<file path="config.mk">
export PLATFORM = ihp-sg13g2
export DESIGN_NAME = uart_tx_sequencer_flat
export DESIGN_NICKNAME = d
export VERILOG_FILES = /design/src/rtl/uart_tx_sequencer_pkg.sv /design/src/rtl/uart_tx_sequencer_if.sv /design/src/rtl/uart_tx_sequencer_gap_timer.sv /design/src/rtl/uart_tx_sequencer.sv /design/src/flat_wrapper.sv
export SDC_FILE = /design/constraint.sdc
export NUM_CORES = 1
export LEC_CHECK = 0
export BUFFER_PORTS_ARGS = -buffer_cell sg13g2_buf_4
export CELL_PAD_IN_SITES_DETAIL_PLACEMENT = 1
export CELL_PAD_IN_SITES_GLOBAL_PLACEMENT = 2
export CORE_MARGIN = 25
export CORE_UTILIZATION = 40
export DETAILED_ROUTE_END_ITERATION = 7
export MAX_ROUTING_LAYER = Metal4
export PLACE_DENSITY_LB_ADDON = 0.1
export SETUP_SLACK_MARGIN = 0.2
export SLEW_MARGIN = 20
export SYNTH_ARGS = -nofsm -noshare
export SYNTH_HDL_FRONTEND = slang
export SYNTH_HIERARCHICAL = 1
export SYNTH_SLANG_ARGS = --single-unit
</file>
<file path="constraint.sdc">
create_clock -name clk -period 6.3 [get_ports clk]
set_clock_uncertainty 0.1 [all_clocks]
set_input_delay 0.315 -clock clk [delete_from_list [all_inputs] [get_ports clk]]
set_output_delay 0.315 -clock clk [all_outputs]
set_load 0.01 [all_outputs]
</file>
<file path="src/rtl/uart_tx_sequencer_pkg.sv">
// Shared types and helpers for the UART TX burst sequencer.
package uart_tx_seq_pkg;

  // Sequencer FSM states; exposed on the debug port of the top.
  typedef enum logic [2:0] {
    IDLE    = 3'd0,
    LOAD    = 3'd1,
    SEND    = 3'd2,
    WAIT_TX = 3'd3,
    GAP     = 3'd4,
    FINISH  = 3'd5
  } state_t;

  // Gap length in CE ticks for a delay code, scaled from the tick rate.
  function automatic int gap_ticks(input logic [1:0] code, input int tick_hz);
    int len;
    case (code)
      2'd0:    len = 0;
      2'd1:    len = tick_hz / 2;
      2'd2:    len = tick_hz;
      default: len = 2 * tick_hz;
    endcase
    return len;
  endfunction

endpackage

</file>
<file path="src/rtl/uart_tx_sequencer_if.sv">
// Byte-wide handshake between the sequencer and the UART TX serializer.
//
// Handshake: the master raises tx_start for exactly one cycle with tx_data
// valid, and keeps tx_data stable until the slave answers with a one-cycle
// tx_done. The master issues no new tx_start before that tx_done. A tx_done
// that arrives while no byte is outstanding has no effect.
interface uart_tx_if;
  logic       tx_start;
  logic [7:0] tx_data;
  logic       tx_done;

  modport master (output tx_start, output tx_data, input tx_done);
  modport slave  (input tx_start, input tx_data, output tx_done);
endinterface

</file>
<file path="src/rtl/uart_tx_sequencer_gap_timer.sv">
// CE-gated down-counter that times the inter-byte gap.
module gap_timer #(
  parameter int CW = 5
) (
  input  logic          clk,
  input  logic          reset,
  input  logic          i_load,
  input  logic          i_run,
  input  logic          i_ce,
  input  logic [CW-1:0] i_len,
  output logic          o_expired
);

  logic [CW-1:0] r_cnt;

  // Load the gap length on entry, then count down one step per CE tick.
  always_ff @(posedge clk or posedge reset) begin
    if (reset) begin
      r_cnt <= '0;
    end else if (i_load) begin
      r_cnt <= i_len;
    end else if (i_run && i_ce && (r_cnt != '0)) begin
      r_cnt <= r_cnt - CW'(1);
    end
  end

  // Expiry fires on the tick that consumes the last remaining count, so
  // the FSM leaves the gap on the same cycle as the final CE.
  assign o_expired = i_run && i_ce && (r_cnt == CW'(1));

endmodule

</file>
<file path="src/rtl/uart_tx_sequencer.sv">
// Burst sequencer: sends N bytes (seed, seed+1, ...) to the UART serializer,
// with an optional CE-timed gap after every byte except the last.
module uart_tx_sequencer
  import uart_tx_seq_pkg::*;
#(
  parameter int TICK_HZ   = 3200,
  parameter int MAX_BYTES = 256
) (
  input  logic        clk,
  input  logic        reset,
  input  logic        CE,
  input  logic        start,
  input  logic [7:0]  data,
  input  logic [14:0] bytes_to_send,
  input  logic [1:0]  delay,
  uart_tx_if.master   tx,
  output logic        busy,
  output logic        done,
  output logic [14:0] bytes_sent,
  output state_t      state_dbg
);

  localparam int CW = $clog2(2 * TICK_HZ + 1);

  state_t        r_state;
  state_t        w_next;
  logic [7:0]    r_seed;
  logic [14:0]   r_count;
  logic [1:0]    r_delay;
  logic [7:0]    r_tx_data;
  logic [14:0]   r_bytes_sent;
  logic [14:0]   w_count_in;
  logic          w_last;
  logic          w_gap_load;
  logic          w_gap_run;
  logic          w_gap_expired;
  logic [CW-1:0] w_gap_len;

  assign w_count_in = (bytes_to_send > 15'(MAX_BYTES)) ? 15'(MAX_BYTES) : bytes_to_send;
  assign w_last     = ((r_bytes_sent + 15'd1) == r_count);
  assign w_gap_len  = CW'(gap_ticks(r_delay, TICK_HZ));
  assign w_gap_load = (r_state == WAIT_TX) && tx.tx_done && !w_last && (r_delay != 2'd0);
  assign w_gap_run  = (r_state == GAP);

  gap_timer #(.CW(CW)) u_gap_timer (
    .clk       (clk),
    .reset     (reset),
    .i_load    (w_gap_load),
    .i_run     (w_gap_run),
    .i_ce      (CE),
    .i_len     (w_gap_len),
    .o_expired (w_gap_expired)
  );

  // State register.
  always_ff @(posedge clk or posedge reset) begin
    if (reset) begin
      r_state <= IDLE;
    end else begin
      r_state <= w_next;
    end
  end

  // Next-state logic; start and tx_done are only looked at in their own states.
  always_comb begin
    w_next = r_state;
    case (r_state)
      IDLE:    if (start) w_next = LOAD;
      LOAD:    w_next = (r_count == 15'd0) ? FINISH : SEND;
      SEND:    w_next = WAIT_TX;
      WAIT_TX: begin
        if (tx.tx_done) begin
          if (w_last)                  w_next = FINISH;
          else if (r_delay != 2'd0)    w_next = GAP;
          else                         w_next = LOAD;
        end
      end
      GAP:     if (w_gap_expired) w_next = LOAD;
      FINISH:  w_next = IDLE;
      default: w_next = IDLE;
    endcase
  end

  // Command capture, payload generation and progress counting.
  always_ff @(posedge clk or posedge reset) begin
    if (reset) begin
      r_seed       <= '0;
      r_count      <= '0;
      r_delay      <= '0;
      r_tx_data    <= '0;
      r_bytes_sent <= '0;
    end else begin
      if ((r_state == IDLE) && start) begin
        r_seed       <= data;
        r_count      <= w_count_in;
        r_delay      <= delay;
        r_bytes_sent <= '0;
      end
      if ((r_state == LOAD) && (r_count != 15'd0)) begin
        r_tx_data <= r_seed + r_bytes_sent[7:0];
      end
      if ((r_state == WAIT_TX) && tx.tx_done) begin
        r_bytes_sent <= r_bytes_sent + 15'd1;
      end
    end
  end

  assign tx.tx_start = (r_state == SEND);
  assign tx.tx_data  = r_tx_data;
  assign busy        = (r_state inside {LOAD, SEND, WAIT_TX, GAP});
  assign done        = (r_state == FINISH);
  assign bytes_sent  = r_bytes_sent;
  assign state_dbg   = r_state;

endmodule
</file>
<file path="src/flat_wrapper.sv">
// flat-port wrapper written by rule: the top's interface ports become plain ports
module uart_tx_sequencer_flat import uart_tx_seq_pkg::*;
#(
  parameter int TICK_HZ   = 3200,
  parameter int MAX_BYTES = 256
)
  (clk, reset, CE, start, data, bytes_to_send, delay, busy, done, bytes_sent, state_dbg, tx_tx_start, tx_tx_data, tx_tx_done);
  uart_tx_if tx_i ();
  input  logic clk;
  input  logic reset;
  input  logic CE;
  input  logic start;
  input  logic [7:0] data;
  input  logic [14:0] bytes_to_send;
  input  logic [1:0] delay;
  output logic busy;
  output logic done;
  output logic [14:0] bytes_sent;
  output state_t state_dbg;
  output wire logic [$bits(tx_i.tx_start)-1:0] tx_tx_start;
  output wire logic [$bits(tx_i.tx_data)-1:0] tx_tx_data;
  input wire logic [$bits(tx_i.tx_done)-1:0] tx_tx_done;
  assign tx_tx_start = tx_i.tx_start;
  assign tx_tx_data = tx_i.tx_data;
  assign tx_i.tx_done = tx_tx_done;
  uart_tx_sequencer #(.TICK_HZ(TICK_HZ), .MAX_BYTES(MAX_BYTES)) u_core (.clk(clk), .reset(reset), .CE(CE), .start(start), .data(data), .bytes_to_send(bytes_to_send), .delay(delay), .tx(tx_i), .busy(busy), .done(done), .bytes_sent(bytes_sent), .state_dbg(state_dbg));
endmodule
</file>
### Yosys cells after proc, flatten, opt, wreduce, memory -nomap -nowiden

Cells that the tools add are included.

| storage, ports and cells | value |
|---|---|
| register bits after elaboration | 64 |
| latch bits | 0 |
| RAM bits | 0 |
| bits in read-only memories | 0 |
| output and inout bits | 29 |
| logic and storage cells | 55 |
| memories kept | 0 |

| cells by class | value |
|---|---|
| add/sub/neg operators | 3 |
| $mul | 0 |
| div/mod/pow operators | 0 |
| order comparisons | 1 |
| eq/ne operators | 12 |
| shift operators | 0 |
| multiplexer cells | 13 |
| bitwise logic cells | 0 |
| reductions and logical operators | 19 |

Operator list:

| cell | number |
|---|---|
| 15-bit 2-to-1 mux | 3 |
| 13-bit one-hot mux with 3 select lines | 1 |
| 13-bit 2-to-1 mux | 2 |
| 3-bit 2-to-1 mux | 6 |
| 15-bit by 1-bit adder with 15-bit output (second input constant) | 1 |
| 15-bit == test | 1 |
| 15-bit by 9-bit greater-than comparator with 1-bit output (second input constant) | 1 |
| 15-bit zero test | 1 |
| 3-bit one-hot mux with 5 select lines | 1 |
| 15-bit nonzero test | 1 |
| 13-bit by 1-bit == test with 1-bit output (second input constant) | 1 |
| 13-bit nonzero test | 1 |
| 13-bit by 1-bit subtractor with 13-bit output (second input constant) | 1 |
| 8-bit adder | 1 |
| 1-bit logical AND | 8 |
| 3-bit by 2-bit == test with 1-bit output (second input constant) | 2 |
| 3-bit == test (second input constant) | 2 |
| 2-bit nonzero test | 3 |
| 2-bit inequality test (second input constant) | 2 |
| 4-bit nonzero test | 1 |
| 3-bit by 1-bit == test with 1-bit output (second input constant) | 1 |
| 3-bit zero test | 1 |
| 3-bit AND reduction | 1 |
| 2-bit by 1-bit == test with 1-bit output (second input constant) | 1 |
| other kinds (4) | 4 |

### Depth between registers and ports, before layout

Gate-level depths: netlist (run 1).

| depth | value |
|---|---|
| depth in word-level cells | 6 |
| mapped depth | 12 |
| gate-level depth less buffers | 10 |

### By module

The synthesis (run 1) kept the hierarchy.

Modules (own cells, without submodules):

| module | instances | cells each | area an instance (um^2) | seq. area each (um^2) |
|---|---|---|---|---|
| uart_tx_sequencer | 1 | 318 | 4,967.4 | 2,204.5 |
| gap_timer | 1 | 103 | 1,587.3 | 636.9 |

### Least setup slack after synthesis (run 1)

OpenSTA, ideal clock, no wires.

| path | value |
|---|---|
| path kind | register -> register |
| start point | register u_core.r_bytes_sent[2] (netlist: u_core/bytes_sent[2]) |
| end point | register u_core.u_gap_timer.r_cnt[7] |
| arrival time | 1.880 ns |
| setup slack | 4.199 ns |
| cell stages (with the launch flop) | 11 |
| buffers on the path | 3 |
| clock period less this slack | 2.101 ns |
| cells stage by stage | dfrbpq_1 -> buf_16 -> nand4_1 -> nor3_2 -> mux2_2 -> a22oi_1 -> nor4_1 -> nor3_1 -> buf_1 -> buf_1 -> mux2_1 |

| between the ends | value |
|---|---|
| cells in the longest elaborated chain, start to end | 6 |
| elaborated cells between the ends (all ways) | 7 |

Ends and longest elaborated chain:

| element | RTL line | RTL |
|---|---|---|
| start, declared | uart_tx_sequencer.sv:31 | `logic [14:0] r_bytes_sent;` |
| start signal, assigned | uart_tx_sequencer.sv:103 | `r_bytes_sent <= r_bytes_sent + 15'd1;` |
| 15-bit by 1-bit adder with 15-bit output (*) | uart_tx_sequencer.sv:40 | `assign w_last = ((r_bytes_sent + 15'd1) == r_count);` |
| 15-bit == test (*) | uart_tx_sequencer.sv:40 |  |
| 1-bit zero test (*) | uart_tx_sequencer.sv:42 | `assign w_gap_load = (r_state == WAIT_TX) && tx.tx_done && !w_last && (r_delay != 2'd0);` |
| 1-bit logical AND (*) (2 in series) | uart_tx_sequencer.sv:42 |  |
| named net u_core.w_gap_load | uart_tx_sequencer.sv:34 | `logic w_gap_load;` |
| 13-bit 2-to-1 mux or 2-bit nonzero test (tied branches) | - |  |
| end signal, assigned | uart_tx_sequencer_gap_timer.sv:21 | `r_cnt <= i_len;` |
| end signal, assigned | uart_tx_sequencer_gap_timer.sv:23 | `r_cnt <= r_cnt - CW'(1);` |
| end, declared | uart_tx_sequencer_gap_timer.sv:14 | `logic [CW-1:0] r_cnt;` |

The timed path passes the listed nets; every way through them passes the cells marked *.
A chain may end at the register's enable or synchronous reset.

### Worst setup path after layout (run 1)

| path | value |
|---|---|
| start point | register u_core.r_bytes_sent[2] (netlist: u_core/bytes_sent[2]) |
| end point | register u_core.u_gap_timer.r_cnt[2] |

Same word-level chain as after synthesis.

==> results.py, run 1 <==
metrics = {
    "status": {
        "status": "finished, violations left",
        "violations": "fanout limit",
    },
    "worst_setup_path": {
        "r2r_setup_slack_ns": 3.66,
        "crit_buf_inv": 3,
        "reg2reg_depth": 12,
        "cp.arrival_ns": 2.75,
        "start_kind": "flop",
        "crit_path_end_kind": "flop",
        "rr_endpoint": "u_core/u_gap_timer/r_cnt[2]$_DFFE_PP0P_",
        "path_cells": "nand4_1 -> nor3_2 -> buf_1 -> xnor2_1 -> a22oi_1 -> nor4_1 -> nor3_1 -> buf_1 -> buf_1 -> nor2b_1 -> a221oi_1 -> o21ai_1",
        "critical-path-slowest-cell": "nor3_1",
        "crit_required_ns": 6.41,
        "r2r-start": "u_core/bytes_sent[2]$_DFFE_PP0P_",
        "worstSetupPathType": "flop to flop",
        "path_max_fanout": 8,
        "cpPeakStageDelay_ns": 0.42,
        "critPathMostFrequentCell": "buf_1",
        "critPathLaunch": "u_core/bytes_sent[2]$_DFFE_PP0P_",
        "critical_path.top_delay_family": "simple AND/OR/NAND/NOR gates",
    },
    "pwr": {
        "internal_power_uw": 1080,
        "power.share.clock_pct": 20.2,
        "ir_drop_mv": 3.58,
        "switchingPower_uw": 439,
        "seq_power_share_pct": 48.7,
        "share_comb_of_total_power_pct": 31.2,
        "cellLeakagePower_uw": 0.502,
        "switching_share_pct": 28.8,
        "pwr_density_cell_nw_per_um2": 195,
    },
    "route": {
        "drt_iter0_markers": 165,
        "first_pass_iters": 4,
        "wl_um": 14000,
        "final_antenna_net_count": 0,
        "routed_via_density": 6.22,
        "routedWlPerCell_um": 27.1,
        "vias": 3195,
        "drc": 0,
    },
    "worst_hold_path": {
        "worstHoldStart": "bytes_to_send[4]",
        "worstHoldPathType": "input port to flop",
        "holdPathStages": 3,
        "hold_end": "u_core/r_count[4]$_DFFE_PP0P_",
    },
    "yosys": {
        "synth-main-ff-cell": "dfrbpq_1",
        "ys_warn_count": 5,
        "ys_seq_area_share_pct": 43.3,
        "syn_area_per_cell_um2": 15.6,
        "synth.distinct_cells": 35,
        "netlist_area_um2": 6560,
        "synth_seq_cells": 58,
        "syn_inst": 421,
    },
    "sta": {
        "hold_viol": 0,
        "rsz0062_at_grt": "no",
        "maxSlewHeadroom_pct": 79.4,
        "fin_tns_setup_ns": 0,
        "final-setup-viol-count": 0,
        "holdWs_ns": 0.0544,
        "max_clock_freq_ghz": 0.378,
        "max_slew.worst_pin.slew_ns": 0.516,
        "drv_slew": 0,
        "fin_crit_sh_pct": 42.0,
        "min_period_ns": 2.64,
        "drv_fanout": 1,
        "fin_ws_ns": 3.66,
    },
    "die": {
        "start_util_pct": 41.3,
        "io-pin-count": 59,
        "die_area_um2": 31700,
        "rows": 33,
        "die_h_um": 178,
        "die_w_um": 178,
        "tap_cells": 0,
        "coreArea_um2": 15900,
    },
    "clock_tree": {
        "clock_tree.buffer_depth": 2,
        "cts_resized": 0,
        "clockRootBuffer": "buf_4",
        "postCtsSetupBuffers": 0,
        "cts_htree_levels": 4,
        "cts_tree": "built",
        "clock_latency_ns": 0.33,
        "ctsHoldBuffers": 0,
        "clock_sinks": 58,
        "cts.clk_slew.worst_paths_ns": 0.03,
        "cts_buffers": 17,
    },
    "placed_design": {
        "port_buffers": 58,
        "dp_hpwl_um": 11000,
        "gp_congestion": 0.651,
        "post-place-ws_ns": 3.68,
    },
    "layout": {
        "drive_gt1_share_pct": 16.0,
        "n_fill_cell": 1099,
        "antenna_cells": 0,
        "area_delta_synth_final_pct": 19.3,
        "final_nets": 540,
    },
    "global_routing": {
        "track_usage_pct": 8.64,
        "grt_pass1_wl_um": 22300,
        "antenna_found_initial": 0,
        "grt_pass1_vias": 3454,
        "gr-total-overflow": 0,
        "grt_max_degree": 17,
    },
    "flow_run": {
        "cap_violations": 0,
    },
}
cells in the final DEF (no fill, tap or decap), drive strengths merged, types with 5 or more instances in the layout:
master and instances:
mux2 21, xor2 11, nor3 15, and2 9, or4 11, nand3 17, nand2b 11, nor4 12
a221oi 5, o21ai 51, or2 8, nor2b 13, tielo 6, a21oi 17, buf 106, dfrbpq 58
nor2 22, nand2 37, or3 8, a22oi 19, inv 32, xnor2 14
registers in the layout (all words and copies together) (netlist names):
| register | flops |
|---|---|
| u_core/r_seed | 8 |
| u_core/r_count | 9 |
| u_core/bytes_sent | 15 |
| u_core/tx.tx_data | 8 |
| u_core/u_gap_timer/r_cnt | 13 |
| u_core/r_delay | 2 |
| u_core/state_dbg | 3 |
Yosys cell counts, drive strengths merged (12+ instances only):
cell	number	area (µm²)
a21oi	17	154
a22oi	19	206
buf	24	261
dfrbpq	58	2840
inv	26	142
mux2	21	383
nand2	37	269
nand3	17	154
nor2	22	160
nor2b	13	118
nor3	15	143
nor4	12	163
o21ai	51	463
xnor2	14	203
layout make-up:
cell class | count | area (µm²) | share of cell area [%]
multi-input combinational | 312 | 3300 | 42.2
clock buffer | 17 | 392 | 5.01
clock inverter | 6 | 32.7 | 0.418
timing repair buffer | 89 | 1070 | 13.6
inverter | 26 | 142 | 1.81
tie | 6 | 43.5 | 0.557
sequential | 58 | 2840 | 36.3
worst register-to-register path, stage delays in order (launching register included):
cell	delay (ns)
dfrbpq_1	0.26
nand4_1	0.32
nor3_2	0.23
buf_1	0.19
xnor2_1	0.09
a22oi_1	0.13
nor4_1	0.07
nor3_1	0.42
buf_1	0.26
buf_1	0.19
nor2b_1	0.06
a221oi_1	0.14
o21ai_1	0.06
through the flow:
step / area [µm²] / cells / utilization, % / total power, µW
after floorplan: 6590 / 426 / - / 1070
after global placement: 7400 / 491 / 46.6 / 1210
after detailed placement: 7400 / 491 / 46.6 / 1230
after CTS: 7820 / 514 / 49.3 / 1540
after global routing: 7820 / 514 / 49.3 / 1620
final: 7820 / 514 / 49.3 / 1520
power groups by stage:
stage | combinational [µW] | clock [µW] | sequential [µW]
2_1_floorplan | 342 | 0 | 725
3_3_place_gp | 470 | 0 | 742
3_5_place_dp | 479 | 0 | 748
4_1_cts | 480 | 317 | 744
5_1_grt | 532 | 334 | 757
6_report | 475 | 307 | 741
worst max-delay path by stage:
stage / endpoint / depth (start not counted)
after floorplan: u_core/u_gap_timer/r_cnt[7]$_DFFE_PP0P_ / 10
after global placement: u_core/u_gap_timer/r_cnt[2]$_DFFE_PP0P_ / 12
after detailed placement: u_core/u_gap_timer/r_cnt[2]$_DFFE_PP0P_ / 12
after CTS: u_core/u_gap_timer/r_cnt[2]$_DFFE_PP0P_ / 12
after global routing: u_core/u_gap_timer/r_cnt[5]$_DFFE_PP0P_ / 12
final: u_core/u_gap_timer/r_cnt[2]$_DFFE_PP0P_ / 12
layer usage:
layer / routed length, µm / vias up / part of all wire, % / GRT usage, %
Metal2: 7510 / 1479 / 54 / 15.5
Metal1: - / 1695 / - / -
Metal4: 149 / 0 / 1.1 / 0
Metal5: 0 / - / 0 / -
Metal3: 6300 / 21 / 45 / 10.0
cells by family after synthesis:
family	count (synthesis)	synth area share, %
AO/OA/AOI/OAI	94	14.1
buffers and inverters	50	6.15
XOR/XNOR	25	5.54
other	1	0.111
flip-flops	58	43.3
multiplexers	21	5.84
AND/OR/NAND/NOR	172	25.0
(Power assumes the default switching activity.)
==> inputs of run 2 (changes only) <==
--- a/config.mk
+++ b/config.mk
@@ -9,7 +9,7 @@
 export CELL_PAD_IN_SITES_DETAIL_PLACEMENT = 1
 export CELL_PAD_IN_SITES_GLOBAL_PLACEMENT = 2
 export CORE_MARGIN = 25
-export CORE_UTILIZATION = 40
+export CORE_UTILIZATION = 34
 export DETAILED_ROUTE_END_ITERATION = 7
 export MAX_ROUTING_LAYER = Metal4
 export PLACE_DENSITY_LB_ADDON = 0.1
==> constraint.sdc (replaced) <==
create_clock -name clk -period 2.4 [get_ports clk]
set_clock_uncertainty 0.1 [all_clocks]
set_input_delay 0.12 -clock clk [delete_from_list [all_inputs] [get_ports clk]]
set_output_delay 0.12 -clock clk [all_outputs]
set_load 0.01 [all_outputs]
==> results.py, run 2 (synthesis gave the netlist of run 1 again) <==
metrics = {
    "worst_setup_path": {
        "critPathMostFrequentCell": "buf_1",
        "crit_required_ns": 2.51,
        "rr_endpoint": "u_core/u_gap_timer/r_cnt[1]$_DFFE_PP0P_",
        "worstSetupPathType": "flop to flop",
        "crit_buf_inv": 3,
        "cpPeakStageDelay_ns": 0.26,
        "cp.arrival_ns": 2.18,
        "reg2reg_depth": 12,
        "path_max_fanout": 8,
        "critical_path.top_delay_family": "simple AND/OR/NAND/NOR gates",
        "start_kind": "flop",
        "r2r-start": "u_core/bytes_sent[1]$_DFFE_PP0P_",
        "path_cells": "nand4_1 -> buf_2 -> buf_1 -> nor2_1 -> mux2_1 -> nand3_1 -> nor4_1 -> nor3_2 -> buf_1 -> nor3_1 -> a22oi_1 -> nand2_1",
        "r2r_setup_slack_ns": 0.34,
        "critical-path-slowest-cell": "dfrbpq_1",
        "crit_path_end_kind": "flop",
    },
    "sta": {
        "min_period_ns": 2.06,
        "fin_crit_sh_pct": 86.0,
        "hold_viol": 0,
        "drv_fanout": 1,
        "final-setup-viol-count": 0,
        "fin_ws_ns": 0.337,
        "maxSlewHeadroom_pct": 83.0,
        "fin_tns_setup_ns": 0,
        "max_clock_freq_ghz": 0.485,
        "rsz0062_at_grt": "no",
        "drv_slew": 0,
        "max_slew.worst_pin.slew_ns": 0.425,
    },
    "layout": {
        "area_delta_synth_final_pct": 26.5,
        "mostFrequentLayoutCells": "59 x buf_4, 58 x dfrbpq_1, 51 x o21ai_1",
        "final_nets": 574,
        "antenna_cells": 0,
        "final_area_um2": 8300,
        "largest_reg_flops": 15,
        "final_util_pct": 44.1,
        "final_common_cell": "buf_4",
        "fin_cells": 548,
        "drive_gt1_share_pct": 15.3,
    },
    "route": {
        "vias": 3269,
        "final_antenna_net_count": 0,
        "wl_um": 14800,
        "first_pass_iters": 4,
        "drc": 0,
        "drt_iter0_markers": 151,
        "routedWlPerCell_um": 26.9,
        "routed_via_density": 5.97,
    },
    "die": {
        "tap_cells": 0,
        "coreArea_um2": 18800,
        "start_util_pct": 34.8,
        "io-pin-count": 59,
        "die_h_um": 189,
        "die_area_um2": 35700,
        "rows": 36,
        "die_w_um": 189,
    },
    "placed_design": {
        "dp_hpwl_um": 11500,
        "port_buffers": 58,
        "dpl_cell_area_um2": 7450,
        "post-place-ws_ns": 0.201,
        "gp_congestion": 0.618,
        "placed_cells": 498,
    },
    "clock_tree": {
        "clock_sinks": 58,
        "cts_htree_levels": 4,
        "clockRootBuffer": "buf_4",
        "clock_latency_ns": 0.33,
        "cts.clk_slew.worst_paths_ns": 0.03,
        "cts_buffers": 17,
        "cts_tree": "built",
        "clock_tree.buffer_depth": 2,
    },
    "flow_run": {
        "cap_violations": 0,
    },
    "global_routing": {
        "grt_pass1_wl_um": 23600,
        "antenna_found_initial": 0,
        "grt_pass1_vias": 3597,
        "track_usage_pct": 7.96,
        "grt_max_degree": 17,
        "gr-total-overflow": 0,
    },
    "worst_hold_path": {
        "holdPathStages": 6,
        "worstHoldPathType": "input port to flop",
        "hold_end": "u_core/r_count[5]$_DFFE_PP0P_",
        "worstHoldStart": "bytes_to_send[10]",
    },
    "status": {
        "status": "finished, violations left",
        "violations": "fanout limit",
    },
    "pwr": {
        "cellLeakagePower_uw": 0.666,
        "pwr_density_cell_nw_per_um2": 486,
        "ir_drop_mv": 4.65,
    },
}
run 2: cell count changes in the layout (fill, tap and decap cells not counted):
cell and change:
buf_1 +9, buf_2 +1, dlygate4sd3_1 +24, nor3_1 -1
nor3_2 +1
run 2: how the worst max path moves through the flow:
stage	slack, ns	start	to	depth (start not counted)
after floorplan	0.30	u_core/bytes_sent[2]$_DFFE_PP0P_	u_core/u_gap_timer/r_cnt[7]$_DFFE_PP0P_	10
after global placement	0.31	u_core/bytes_sent[1]$_DFFE_PP0P_	u_core/u_gap_timer/r_cnt[5]$_DFFE_PP0P_	11
after detailed placement	0.20	u_core/bytes_sent[1]$_DFFE_PP0P_	u_core/u_gap_timer/r_cnt[4]$_DFFE_PP0P_	10
after CTS	0.25	u_core/bytes_sent[1]$_DFFE_PP0P_	u_core/u_gap_timer/r_cnt[1]$_DFFE_PP0P_	10
after global routing	0.21	u_core/bytes_sent[1]$_DFFE_PP0P_	u_core/u_gap_timer/r_cnt[1]$_DFFE_PP0P_	12
final	0.34	u_core/bytes_sent[1]$_DFFE_PP0P_	u_core/u_gap_timer/r_cnt[1]$_DFFE_PP0P_	12
run 2: cell type report:
type / count / area (µm²)
clock buffers: 17 / 392
clock inverters: 6 / 32.7
fillers: 1302 / 10500
inverters: 26 / 142
multi-input cells: 312 / 3310
flip-flops and latches: 58 / 2840
tie cells: 6 / 43.5
repair buffers: 123 / 1530
run 2: repair_timing:
item	CTS	global route
pin swaps	0	2
setup buffers	0	3
setup endpoints to repair	3	8
endpoints found under the hold margin	28	0
hold buffers	24	0
gates cloned	0	0
gates resized for setup	1	0
run 2: metrics by stage:
step                      power (µW)  hold WS [ns]
after floorplan                 2800         0.125
after global placement          3200         0.175
after detailed placement        3230         0.179
after CTS                       4080        0.0598
after global routing            4300         0.110
final                           4030        0.0810
run 2: per-layer routing:
metal,routed length (µm),vias up,share of wire [%],GRT usage (%)
Metal1,-,1771,-,-
Metal2,8170,1474,55,14.5
Metal3,6430,24,44,9.02
Metal4,158,0,1.1,0.0990
Metal5,0,-,0,-
run 2: worst register-to-register path: cells and delay by family (launching register included):
family | cells | stage delay (ns)
AOI/OAI and AO/OA | 1 | 0.08
buffers and inverters | 3 | 0.40
DFF | 1 | 0.26
muxes | 1 | 0.15
and+or+nand+nor | 7 | 0.97
run 2: where the power goes:
group	internal, µW	switching [µW]
Clock	509	303
Combinational	627	657
Sequential	1730	205
Total	2870	1170
==> inputs of run 3 (changes only) <==
--- a/config.mk
+++ b/config.mk
@@ -9,7 +9,8 @@
 export CELL_PAD_IN_SITES_DETAIL_PLACEMENT = 1
 export CELL_PAD_IN_SITES_GLOBAL_PLACEMENT = 2
 export CORE_MARGIN = 25
-export CORE_UTILIZATION = 34
+export CORE_UTILIZATION = 35
+export CTS_BUF_LIST = sg13g2_buf_4
 export DETAILED_ROUTE_END_ITERATION = 7
 export MAX_ROUTING_LAYER = Metal4
 export PLACE_DENSITY_LB_ADDON = 0.1
==> results.py, run 3 (synthesis gave the netlist of run 1 again) <==
metrics = {
    "placed_design": {
        "dp_hpwl_um": 11600,
        "port_buffers": 58,
        "post-place-ws_ns": 0.285,
        "gp_congestion": 0.618,
    },
    "layout": {
        "antenna_cells": 0,
        "largest_reg_flops": 15,
        "mostFrequentLayoutCells": "75 x buf_4, 58 x dfrbpq_1, 51 x o21ai_1",
        "area_delta_synth_final_pct": 23.4,
        "drive_gt1_share_pct": 16.2,
        "final_common_cell": "buf_4",
        "final_nets": 569,
    },
    "worst_hold_path": {
        "worstHoldPathType": "input port to flop",
        "worstHoldStart": "CE",
        "holdPathStages": 4,
        "hold_end": "u_core/u_gap_timer/r_cnt[0]$_DFFE_PP0P_",
    },
    "route": {
        "drc": 0,
        "drt_iter0_markers": 194,
        "final_antenna_net_count": 0,
        "metal3_length_um": 6490,
        "wl_metal4_um": 102,
        "wl_um": 15000,
        "routedWlPerCell_um": 27.6,
        "drt-metal2-wl_um": 8380,
        "first_pass_iters": 4,
        "routed_via_density": 6.12,
        "vias": 3321,
    },
    "status": {
        "status": "finished, violations left",
        "violations": "fanout limit",
    },
    "sta": {
        "drv_slew": 0,
        "fin_crit_sh_pct": 82.6,
        "rsz0062_at_grt": "no",
        "max_clock_freq_ghz": 0.504,
        "min_period_ns": 1.98,
        "fin_tns_setup_ns": 0,
        "fin_ws_ns": 0.416,
        "hold_viol": 0,
        "maxSlewHeadroom_pct": 81.8,
        "max_slew.worst_pin.slew_ns": 0.457,
        "final-setup-viol-count": 0,
        "holdWs_ns": 0.0322,
        "drv_fanout": 1,
    },
    "die": {
        "die_area_um2": 34900,
        "die_w_um": 187,
        "tap_cells": 0,
        "io-pin-count": 59,
        "die_h_um": 187,
        "rows": 35,
        "coreArea_um2": 18000,
        "start_util_pct": 36.3,
    },
    "worst_setup_path": {
        "start_kind": "flop",
        "crit_path_end_kind": "flop",
        "crit_required_ns": 2.45,
        "reg2reg_depth": 12,
        "r2r_setup_slack_ns": 0.42,
        "cpPeakStageDelay_ns": 0.27,
        "path_max_fanout": 8,
        "cp.arrival_ns": 2.04,
        "critPathMostFrequentCell": "buf_2",
        "worstSetupPathType": "flop to flop",
        "critical-path-slowest-cell": "and4_1",
        "rr_endpoint": "u_core/u_gap_timer/r_cnt[5]$_DFFE_PP0P_",
        "path_cells": "nand4_1 -> buf_2 -> nor3_2 -> and4_1 -> a22oi_1 -> nor4_1 -> nor3_1 -> buf_2 -> buf_2 -> nor2b_1 -> a22oi_1 -> o21ai_1",
        "r2r-start": "u_core/bytes_sent[2]$_DFFE_PP0P_",
        "critical_path.top_delay_family": "simple AND/OR/NAND/NOR gates",
        "crit_buf_inv": 3,
    },
    "global_routing": {
        "gr-total-overflow": 0,
        "grt_pass1_wl_um": 24000,
        "track_usage_pct": 8.45,
        "grt_max_degree": 17,
        "antenna_found_initial": 0,
        "grt_pass1_vias": 3581,
    },
    "clock_tree": {
        "clock_latency_ns": 0.29,
        "clock_sinks": 58,
        "cts_htree_levels": 4,
        "clockRootBuffer": "buf_4",
        "cts_tree": "built",
        "clock_tree.buffer_depth": 2,
        "cts_buffers": 17,
        "cts.clk_slew.worst_paths_ns": 0.04,
    },
    "pwr": {
        "cellLeakagePower_uw": 0.621,
        "ir_drop_mv": 3.13,
        "pwr_density_cell_nw_per_um2": 465,
    },
    "flow_run": {
        "cap_violations": 0,
    },
}
## run 3: report_power, final
group / switching, µW / internal [µW] / total [µW]
Sequential: 207 / 1730 / 1940
Combinational: 669 / 632 / 1300
Clock: 261 / 265 / 526
Total: 1140 / 2630 / 3760
## run 3: routing by layer
layer | vias up | track usage, % | part of all wire [%]
Metal1 | 1763 | - | -
Metal2 | 1542 | 15.6 | 56
Metal3 | 16 | 9.38 | 43
Metal4 | 0 | 0.117 | 0.68
Metal5 | - | - | 0
## run 3: worst min-delay path: cells and delay by family
family	cells	cell delay [ns]
AOI/OAI and AO/OA	2	0.12
buffers and inverters	1	0.06
and+or+nand+nor	1	0.05
## run 3: through the flow
stage	total power [µW]	cell area, µm²	util (%)	cells
floorplan	2800	6590	-	426
finish	3760	8090	44.8	543
global placement	3210	7450	41.3	498
detailed placement	3240	7450	41.3	498
global route	4030	8090	44.8	543
CTS	3800	8070	44.8	542
## run 3: layout make-up
cell class                 count  area [µm²]
timing repair buffer         118        1480
tie                            6        43.5
fill                        1252        9950
multi-input combinational    312        3300
clock buffer                  17         247
inverter                      26         142
clock inverter                 6        32.7
sequential                    58        2840
## run 3: how the worst max path moves through the flow
stage / from / to / slack (ns) / cells past startpoint
2_1_floorplan: u_core/bytes_sent[2]$_DFFE_PP0P_ / u_core/u_gap_timer/r_cnt[7]$_DFFE_PP0P_ / 0.30 / 10
3_3_place_gp: u_core/bytes_sent[3]$_DFFE_PP0P_ / u_core/u_gap_timer/r_cnt[8]$_DFFE_PP0P_ / 0.36 / 10
5_1_grt: u_core/bytes_sent[3]$_DFFE_PP0P_ / u_core/u_gap_timer/r_cnt[5]$_DFFE_PP0P_ / 0.23 / 12
6_report: u_core/bytes_sent[2]$_DFFE_PP0P_ / u_core/u_gap_timer/r_cnt[5]$_DFFE_PP0P_ / 0.42 / 12
3_5_place_dp: u_core/bytes_sent[3]$_DFFE_PP0P_ / u_core/u_gap_timer/r_cnt[5]$_DFFE_PP0P_ / 0.28 / 12
4_1_cts: u_core/bytes_sent[3]$_DFFE_PP0P_ / u_core/u_gap_timer/r_cnt[5]$_DFFE_PP0P_ / 0.26 / 12
## run 3: repair_timing
action / CTS / global route
endpoints found under the setup margin: 0 / 8
setup buffers: 0 / 1
gates resized for setup: 0 / 3
hold endpoints to repair: 20 / 0
hold buffers: 21 / 0
